===== config.mk =====
export PLATFORM = asap7
export DESIGN_NAME = ps2_rx_fifo
export DESIGN_NICKNAME = d
export VERILOG_FILES = /design/src/rtl/ps2_rx_fifo.sv
export SDC_FILE = /design/constraint.sdc
export NUM_CORES = 1
export LEC_CHECK = 0
export BUFFER_PORTS_ARGS = -buffer_cell BUFx3_ASAP7_75t_R
export CELL_PAD_IN_SITES_DETAIL_PLACEMENT = 0
export CELL_PAD_IN_SITES_GLOBAL_PLACEMENT = 2
export CORE_UTILIZATION = 25
export CORNER = BC
export CTS_CLUSTER_SIZE = 24
export DETAILED_ROUTE_END_ITERATION = 16
export GPL_TIMING_DRIVEN = 0
export PLACE_DENSITY = 0.66
export SYNTH_ARGS = -nofsm -noshare
export SYNTH_HDL_FRONTEND = slang
export SYNTH_SLANG_ARGS = --single-unit

===== constraint.sdc =====
# times in ps, capacitances in fF
create_clock -name clk -period 289 [get_ports clk]
set_input_delay 57.8 -clock clk [delete_from_list [all_inputs] [get_ports clk]]
set_output_delay 57.8 -clock clk [all_outputs]
set_load 2 [all_outputs]

===== src/rtl/ps2_rx_fifo.sv =====
// PS/2 keyboard receiver: synchronise and filter the pins, check each frame, decode
// make/break/extended prefixes and queue key events behind a ready/valid FIFO.
module ps2_rx_fifo #(
    parameter int unsigned FILT_LEN    = 3,
    parameter int unsigned TIMEOUT_CYC = 50000,
    parameter int unsigned FIFO_DEPTH  = 8
) (
    input  logic       clk,
    input  logic       reset,
    input  logic       keyClock,
    input  logic       keyData,
    output logic       evt_valid,
    input  logic       evt_ready,
    output logic [7:0] evt_code,
    output logic       evt_break,
    output logic       evt_ext,
    output logic [3:0] evt_digit,
    output logic       parity_err,
    output logic       framing_err,
    output logic       overflow
);

    localparam int unsigned FiltW  = $clog2(FILT_LEN + 1);
    localparam int unsigned TimerW = $clog2(TIMEOUT_CYC + 1);
    localparam int unsigned AddrW  = $clog2(FIFO_DEPTH);
    localparam int unsigned CountW = AddrW + 1;

    localparam logic [FiltW-1:0]  FiltLast  = FiltW'(FILT_LEN - 1);
    localparam logic [TimerW-1:0] TimerLast = TimerW'(TIMEOUT_CYC - 1);
    localparam logic [CountW-1:0] CountFull = CountW'(FIFO_DEPTH);

    typedef enum logic [1:0] {StIdle, StRecv, StStop} stateT;

    // ------------------------------------------------------------------
    // Pin synchronisers and clock glitch filter
    // ------------------------------------------------------------------
    logic [1:0]       clkSync;
    logic [1:0]       dataSync;
    logic             filtLvl;
    logic [FiltW-1:0] filtCnt;
    logic             strobe;
    logic             dataBit;

    assign dataBit = dataSync[1];

    always_ff @(posedge clk or negedge reset) begin
        if (!reset) begin
            clkSync  <= 2'b11;
            dataSync <= 2'b11;
        end else begin
            clkSync  <= {clkSync[0], keyClock};
            dataSync <= {dataSync[0], keyData};
        end
    end

    // The filtered level flips on the FILT_LEN-th consecutive differing sample;
    // strobe marks the 1->0 flip for exactly one cycle.
    always_ff @(posedge clk or negedge reset) begin
        if (!reset) begin
            filtLvl <= 1'b1;
            filtCnt <= '0;
            strobe  <= 1'b0;
        end else begin
            strobe <= 1'b0;
            if (clkSync[1] == filtLvl) begin
                filtCnt <= '0;
            end else if (filtCnt == FiltLast) begin
                filtLvl <= clkSync[1];
                filtCnt <= '0;
                strobe  <= filtLvl;
            end else begin
                filtCnt <= filtCnt + FiltW'(1);
            end
        end
    end

    // ------------------------------------------------------------------
    // Frame FSM
    // ------------------------------------------------------------------
    stateT             stateQ, stateD;
    logic [3:0]        bitCntQ, bitCntD;
    logic [8:0]        shiftQ, shiftD;
    logic [TimerW-1:0] timerQ, timerD;
    logic              acceptQ, acceptD;
    logic              parErrD, frmErrD;

    always_ff @(posedge clk or negedge reset) begin
        if (!reset) begin
            stateQ      <= StIdle;
            bitCntQ     <= '0;
            shiftQ      <= '0;
            timerQ      <= '0;
            acceptQ     <= 1'b0;
            parity_err  <= 1'b0;
            framing_err <= 1'b0;
        end else begin
            stateQ      <= stateD;
            bitCntQ     <= bitCntD;
            shiftQ      <= shiftD;
            timerQ      <= timerD;
            acceptQ     <= acceptD;
            parity_err  <= parErrD;
            framing_err <= frmErrD;
        end
    end

    always_comb begin
        stateD  = stateQ;
        bitCntD = bitCntQ;
        shiftD  = shiftQ;
        timerD  = timerQ;
        acceptD = 1'b0;
        parErrD = 1'b0;
        frmErrD = 1'b0;
        case (stateQ)
            StIdle: begin
                timerD = '0;
                if (strobe && !dataBit) begin
                    stateD  = StRecv;
                    bitCntD = '0;
                end
            end
            StRecv: begin
                if (strobe) begin
                    timerD = '0;
                    // Data LSB first, parity last: after 9 shifts parity sits in bit 8.
                    shiftD = {dataBit, shiftQ[8:1]};
                    if (bitCntQ == 4'd8) begin
                        stateD = StStop;
                    end else begin
                        bitCntD = bitCntQ + 4'd1;
                    end
                end else if (timerQ == TimerLast) begin
                    frmErrD = 1'b1;
                    stateD  = StIdle;
                end else begin
                    timerD = timerQ + TimerW'(1);
                end
            end
            StStop: begin
                if (strobe) begin
                    timerD = '0;
                    stateD = StIdle;
                    if (!dataBit) begin
                        frmErrD = 1'b1;
                    end else if (!(^shiftQ)) begin
                        parErrD = 1'b1;
                    end else begin
                        acceptD = 1'b1;
                    end
                end else if (timerQ == TimerLast) begin
                    frmErrD = 1'b1;
                    stateD  = StIdle;
                end else begin
                    timerD = timerQ + TimerW'(1);
                end
            end
            default: stateD = StIdle;
        endcase
    end

    // ------------------------------------------------------------------
    // Prefix decoder and digit translation
    // ------------------------------------------------------------------
    logic [7:0] rxByte;
    logic       extPend, brkPend;
    logic       isPrefix;
    logic       pushReq;
    logic [3:0] digit;

    assign rxByte   = shiftQ[7:0];
    assign isPrefix = (rxByte == 8'hE0) || (rxByte == 8'hF0);
    assign pushReq  = acceptQ && !isPrefix;

    always_ff @(posedge clk or negedge reset) begin
        if (!reset) begin
            extPend <= 1'b0;
            brkPend <= 1'b0;
        end else if (parity_err || framing_err) begin
            extPend <= 1'b0;
            brkPend <= 1'b0;
        end else if (acceptQ) begin
            if (rxByte == 8'hE0) begin
                extPend <= 1'b1;
            end else if (rxByte == 8'hF0) begin
                brkPend <= 1'b1;
            end else begin
                extPend <= 1'b0;
                brkPend <= 1'b0;
            end
        end
    end

    always_comb begin
        digit = 4'hF;
        if (!extPend) begin
            case (rxByte)
                8'h45:   digit = 4'd0;
                8'h16:   digit = 4'd1;
                8'h1E:   digit = 4'd2;
                8'h26:   digit = 4'd3;
                8'h25:   digit = 4'd4;
                8'h2E:   digit = 4'd5;
                8'h36:   digit = 4'd6;
                8'h3D:   digit = 4'd7;
                8'h3E:   digit = 4'd8;
                8'h46:   digit = 4'd9;
                default: digit = 4'hF;
            endcase
        end
    end

    // ------------------------------------------------------------------
    // Event FIFO
    // ------------------------------------------------------------------
    logic [13:0]       mem [FIFO_DEPTH];
    logic [AddrW-1:0]  wrPtr, rdPtr;
    logic [CountW-1:0] count;
    logic              full, pop, doPush;
    logic [13:0]       headWord;

    assign full      = (count == CountFull);
    assign evt_valid = (count != '0);
    assign pop       = evt_valid && evt_ready;
    assign doPush    = pushReq && (!full || pop);
    assign headWord  = mem[rdPtr];

    always_ff @(posedge clk) begin
        if (doPush) begin
            mem[wrPtr] <= {rxByte, brkPend, extPend, digit};
        end
    end

    always_ff @(posedge clk or negedge reset) begin
        if (!reset) begin
            wrPtr    <= '0;
            rdPtr    <= '0;
            count    <= '0;
            overflow <= 1'b0;
        end else begin
            if (doPush) begin
                wrPtr <= wrPtr + AddrW'(1);
            end
            if (pop) begin
                rdPtr <= rdPtr + AddrW'(1);
            end
            if (doPush && !pop) begin
                count <= count + CountW'(1);
            end else if (pop && !doPush) begin
                count <= count - CountW'(1);
            end
            if (pushReq && full && !pop) begin
                overflow <= 1'b1;
            end
        end
    end

    // Head fields read as their reset values while the FIFO is empty.
    assign evt_code  = evt_valid ? headWord[13:6] : 8'h00;
    assign evt_break = evt_valid ? headWord[5] : 1'b0;
    assign evt_ext   = evt_valid ? headWord[4] : 1'b0;
    assign evt_digit = evt_valid ? headWord[3:0] : 4'hF;

endmodule


==> run summary, run 1 <==
status = finished, violations left
violated checks = setup timing
post-synthesis xor/xnor area fraction = 0.0287
clock slew at reported path FFs = 11 ps
Simple-Gate Fraction of Synth Area = 0.254
via count = 8364
Worst-Skew Late Latency = 62 ps
VDD IR-drop max = 6730 uV
combinational power share = 0.423
first-pass GRT wire length = 4340 um
drt pass-1 iters = 4
Synth Register Bits = 167
RD Place Congestion = 0.530
Syn Area/Cell = 0.132 um2
Sequential Power Share = 0.264
hpwl dp = 2030 um
post-route clock period utilization = 1.03
Post-Route WL = 2900 um
Worst setup EP type = output port
Root Buffer = BUFx8
HP Class = input port to flip-flop
CP Launch Type = flip-flop
Arrival @ worst endpoint = 239 ps
sequential share of the synthesized area = 0.435
min Tclk post-route = 297 ps
total track usage = 0.0609
Antenna Nets Post-Route = 0
Syn. warnings = 1
compound-gate portion of the synthesized area = 0.204
vias in the first global route = 7464
area grow syn2layout = 15.0%
H-tree depth = 4
commonest cells after routing, fill and taps aside = NAND2x1 (155), OA21x2 (118), DFFHQNx1 (112)
kind of critical path = flip-flop to output port
Port Buffers = 22
Post-Syn Instances = 928
clk buf depth = 2
drt drc = 0
fraction of the mapped netlist area in adder cells = 0.00166
# IOs = 23
share of cells above drive strength 1 = 0.365
Rows = 81
Internal = 2.39 mW
largest family of logic cells by synthesized area = simple AND/OR/NAND/NOR gates
clock power share = 0.313
P_leak = 92.1 nW
grt total ovfl = 0
Starting DRT DRC Count = 146
Die H = 24.2 um
max-cap viol count = 0
CTS tree = done
number of antenna diodes = 0
pwr dens = 25600 nW/um2
fin worst setup slack = -7.79 ps
synthesized area = 123 um2
Slew HR = 0.510
largest fanout on the critical path = 9
commonest non-fill, non-tap cell in the layout = NAND2x1
Crit path required time = 231 ps
Fin. Hold Viols = 0
die area = 584 um2
final core occ = 0.292
Worst Clk Skew = 5.62 ps
CTS Buf Count = 17
Tot Pwr = 3.62 mW
vias per cell = 6.94
sw frac = 0.341
FMAX = 3.37 GHz
Unique masters post-synth = 39
die width = 24.2 um
unrepaired setup endpoints after global routing = true
switching power = 1.23 mW
largest net degree at the start of global routing = 56
worst slew pin tran = 157 ps
hold slack final = 6.01 ps
core outline area = 484 um2
Clock Sinks = 167
final setup vio count = 14
Final #Nets = 1036
WL/cell = 2.41 um
Pins Over Slew Limit = 0
initial core utilization = 0.254
[logic make-up (layout without fill, tap and decap cells)]
group,Yosys count,in the layout
other,1,55
and+or+nand+nor,343,343
adders and majority gates,1,1
DFF,167,167
AOI/OAI and AO/OA,228,228
xor gates and xnor gates,22,22
buffers and inverters,166,227
[Yosys cell counts]
cell type,n,share of area
AND2x2,22,0.016
AND3x1,34,0.024
AND4x1,16,0.013
AND4x2,1,0.00095
AND5x1,2,0.0019
AO211x2,3,0.0057
AO21x1,11,0.0078
AO221x1,1,0.0012
AO22x1,2,0.0021
AO32x1,4,0.0038
AOI21x1,17,0.016
AOI221x1,1,0.0017
AOI22x1,1,0.0012
BUFx2,60,0.036
BUFx3,5,0.0036
BUFx6f,1,0.0012
DFFASRHQNx1,55,0.17
DFFHQNx1,112,0.27
FAx1,1,0.0017
INVx1,100,0.036
NAND2x1,155,0.11
NAND2x2,1,0.0012
NOR2x1,18,0.013
NOR3x1,2,0.0026
OA211x2,59,0.056
OA21x2,118,0.098
OAI21x1,9,0.0085
OAI22x1,2,0.0024
OR2x2,17,0.012
OR2x6,2,0.0028
OR3x1,53,0.038
OR3x4,2,0.0021
OR4x1,11,0.0091
OR4x2,2,0.0019
OR5x1,4,0.0038
OR5x2,1,0.0011
TIEHIx1,1,0.00036
XNOR2x2,17,0.022
XOR2x2,5,0.0065
[final cells by class]
| cell class | count | area, um2 |
|---|---|---|
| Buffer | 66 | 5.83 |
| Clock buffer | 24 | 7.20 |
| Inverter | 100 | 4.46 |
| Multi-Input combinational cell | 594 | 60.1 |
| Clock inverter | 8 | 0.627 |
| Tie cell | 55 | 2.41 |
| Sequential cell | 167 | 53.5 |
| Tap cell | 162 | 4.72 |
| Timing Repair Buffer | 29 | 2.57 |
| Fill cell | 2229 | 343 |
[worst max-delay path, cell delays in order (launching register included)]
cell,delay (ps)
DFFASRHQNx1,47
BUFx6f,20
BUFx12f,15
INVx5,8
OA211x2,28
OR3x1,22
AO21x1,17
BUFx3,15
[power by group through the flow]
stage	combinational, mW	sequential (mW)	clock (mW)
after CTS	1.54	0.954	1.15
after global routing	1.60	0.958	1.18
final	1.53	0.954	1.13
after detailed placement	1.45	0.976	0
after floorplan	1.12	0.968	0
after global placement	1.45	0.976	0
[flip-flops by register name, indices dropped and copies added (netlist names), 3 cells and up]
name,count
count,4
shiftQ,9
bitCntQ,4
wrPtr,3
rdPtr,3
mem,112
timerQ,16
[through the flow]
stage,worst slack (ps),std cells,TNS (ps),instance area (um2)
final,-7.79,1205,-77.9,141
after global routing,-13.8,1205,-165,141
after floorplan,41.9,982,0,125
after detailed placement,9.00,1166,0,132
after CTS,-6.58,1205,-75.5,141
after global placement,8.37,1166,0,132
[path summary, 6_finish.rpt]
kind                                  startpoint                endpoint  slack (ps)  depth (start not counted)
min in group asynchronous                  reset  timerQ[11]$_DFFE_PN0P_          12                          1
max                         rdPtr[0]$_DFFE_PN0P_            evt_digit[1]          -8                          7
max reg2reg                shiftQ[3]$_DFFE_PN0P_     mem[0][6]$_DFFE_PP_          18                          6
max in group asynchronous                  reset     filtLvl$_DFFE_PN1P_         218                          1
min                                     keyClock    clkSync[0]$_DFF_PN1_           6                          2
min reg2reg                 clkSync[0]$_DFF_PN1_    clkSync[1]$_DFF_PN1_          30                          1
[what timing repair did]
action,CTS,global route
gates cloned,3,0
endpoints found under the setup margin,15,14
gates resized for setup,36,2
pin swaps,6,7
hold endpoints to repair,2,0
setup buffers,2,0
hold buffers,2,0
[routing by layer]
layer,wire [um],share of wire,global-route usage
M2,1340,0.46,0.148
M3,1420,0.49,0.121
M4,113,0.039,0.0155
M5,36,0.012,0.0114
M6,0,0,0
M7,0,0,0
(Power assumes the default switching activity.)
==> inputs of run 2 (changes only) <==
CORE_MARGIN = 0.5   (was unset)
MAX_ROUTING_LAYER = M5   (was unset)
==> run summary, run 2 (synthesis results as in run 1) <==
status = finished, violations left
violated checks = setup timing
Worst path top cell family by delay = buffers and inverters
FMAX = 3.40 GHz (+0.79%)
Worst Path Buf+Inv = 3 (-1)
largest fanout on the critical path = 6 (-3)
Worst setup EP type = output port
max reg flops = 112 (unchanged)
number of antenna diodes = 0 (unchanged)
Finished Cell Area = 142 um2 (+0.41%)
Worst-Skew Late Latency = 62 ps (about the same)
first-pass GRT wire length = 4340 um (about the same)
P_leak = 92.7 nW (+0.65%)
vias in the first global route = 7426 (-0.51%)
grt total ovfl = 0 (unchanged)
Slew HR = 0.483 (-0.0272)
slowest stage cell, crit path = DFFASRHQNx1
initial core utilization = 0.254 (+0.000621)
kind of critical path = flip-flop to output port
drt drc = 0 (unchanged)
via count = 8332 (-0.38%)
unrepaired setup endpoints after global routing = true
Largest regs = mem x112, timerQ x16, shiftQ x9
area grow syn2layout = 15.5%
CP Launch Type = flip-flop
dpl cells = 1166 (unchanged)
WL/cell = 2.39 um (-0.65%)
max-cap viol count = 0 (unchanged)
CTS tree = done
Arrival @ worst endpoint = 237 ps (-2 ps)
Crit path required time = 231 ps (about the same)
CP Cell Sequence = BUFx6f, BUFx12f, NAND2x1, OA211x2, OR3x1, AND3x1, BUFx3
hpwl dp = 2000 um (-1.1%)
final setup vio count = 14 (unchanged)
commonest cells after routing, fill and taps aside = NAND2x1 (153), OA21x2 (118), DFFHQNx1 (112)
share of cells above drive strength 1 = 0.368 (+0.00313)
Post-Route WL = 2890 um (-0.48%)
Worst Clk Skew = 5.17 ps (-0.443 ps)
Die H = 23.2 um (-4.1%)
largest net degree at the start of global routing = 56 (unchanged)
worst slew pin tran = 166 ps (+8.71 ps)
H-tree depth = 4 (unchanged)
vias per cell = 6.90 (-0.55%)
Top reg by flops = mem
Root Buffer = BUFx8
clock slew at reported path FFs = 12 ps (about the same)
pwr dens = 25800 nW/um2 (+0.69%)
Antenna Nets Post-Route = 0 (unchanged)
clk buf depth = 2 (unchanged)
VDD IR-drop max = 12900 uV (+92%)
Port Buffers = 22 (unchanged)
RD Place Congestion = 0.577 (+8.8%)
drt pass-1 iters = 3 (-1)
fin worst setup slack = -5.47 ps (+2.32 ps)
min Tclk post-route = 294 ps (-2.32 ps)
commonest non-fill, non-tap cell in the layout = NAND2x1
Pins Over Slew Limit = 0 (unchanged)
post-route clock period utilization = 1.02 (-0.00802)
CTS Buf Count = 17 (unchanged)
Final #Nets = 1038 (+0.19%)
crit-path max cell delay = 46 ps (about the same)
die area = 537 um2 (-8.1%)
Finished Layout Cells = 1207 (+0.17%)
total track usage = 0.0866 (+0.0257)
DP Area = 132 um2 (unchanged)
die width = 23.2 um (-4.1%)
core outline area = 483 um2 (-0.24%)
HP Class = input port to flip-flop
Clock Sinks = 167 (unchanged)
# IOs = 23 (unchanged)
Fin. Hold Viols = 0 (unchanged)
Starting DRT DRC Count = 226 (+55%)
Rows = 81 (unchanged)
-- run 2: layer usage --
metal  part of all wire  track usage  wire length (um)
M2                 0.46        0.168              1340
M3                 0.48        0.129              1400
M4                0.043       0.0175               124
M5                0.010       0.0109                29
M6                    0            -                 0
M7                    0            -                 0
-- run 2: layout make-up --
cell class                 instances  area, um2
tie                               55       2.41
multi-input combinational        594       60.2
clock buffer                      25       7.60
tap                              162       4.72
clock inverter                     7      0.569
inverter                         100       4.51
timing repair buffer              31       2.67
sequential                       167       53.5
buffer                            66       5.82
fill                            2188        341
-- run 2: path summary, 6_finish.rpt --
kind,startpoint,endpoint,slack (ps),cells past startpoint
worst max-delay path,rdPtr[0]$_DFFE_PN0P_,evt_code[1],-5,7
worst min-delay path,keyClock,clkSync[0]$_DFF_PN1_,5,2
worst max register to register,shiftQ[3]$_DFFE_PN0P_,mem[0][7]$_DFFE_PP_,20,6
worst min register to register,dataSync[0]$_DFF_PN1_,dataSync[1]$_DFF_PN1_,31,1
max in group asynchronous,reset,filtLvl$_DFFE_PN1P_,191,1
min in group asynchronous,reset,timerQ[12]$_DFFE_PN0P_,8,1
-- run 2: power by group --
part / internal [mW] / switching (mW) / leakage [nW]
sequential: 0.892 / 0.0599 / 22.1
clock: 0.770 / 0.401 / 8.05
combinational: 0.763 / 0.773 / 62.5
-- run 2: repair_timing --
| item | 4_1_cts | 5_1_grt |
|---|---|---|
| resized for setup | 38 | 3 |
| endpoints found under the hold margin | 2 | 0 |
| setup endpoints to repair | 15 | 14 |
| hold buffers | 3 | 0 |
| setup buffers | 2 | 1 |
| pin swaps | 2 | 5 |
| cloned | 3 | 0 |
-- run 2: stage by stage --
step                hold WS (ps)   util  TNS (ps)  power, mW  setup slack, ps
floorplan                   30.8      -         0       2.09             41.9
global placement            31.4  0.273         0       2.43             7.32
detailed placement          31.4  0.273         0       2.43             7.95
CTS                         4.91  0.293     -49.5       3.68            -4.78
global route                2.94  0.294      -148       3.78            -11.7
finish                      5.50  0.294     -58.3       3.66            -5.47
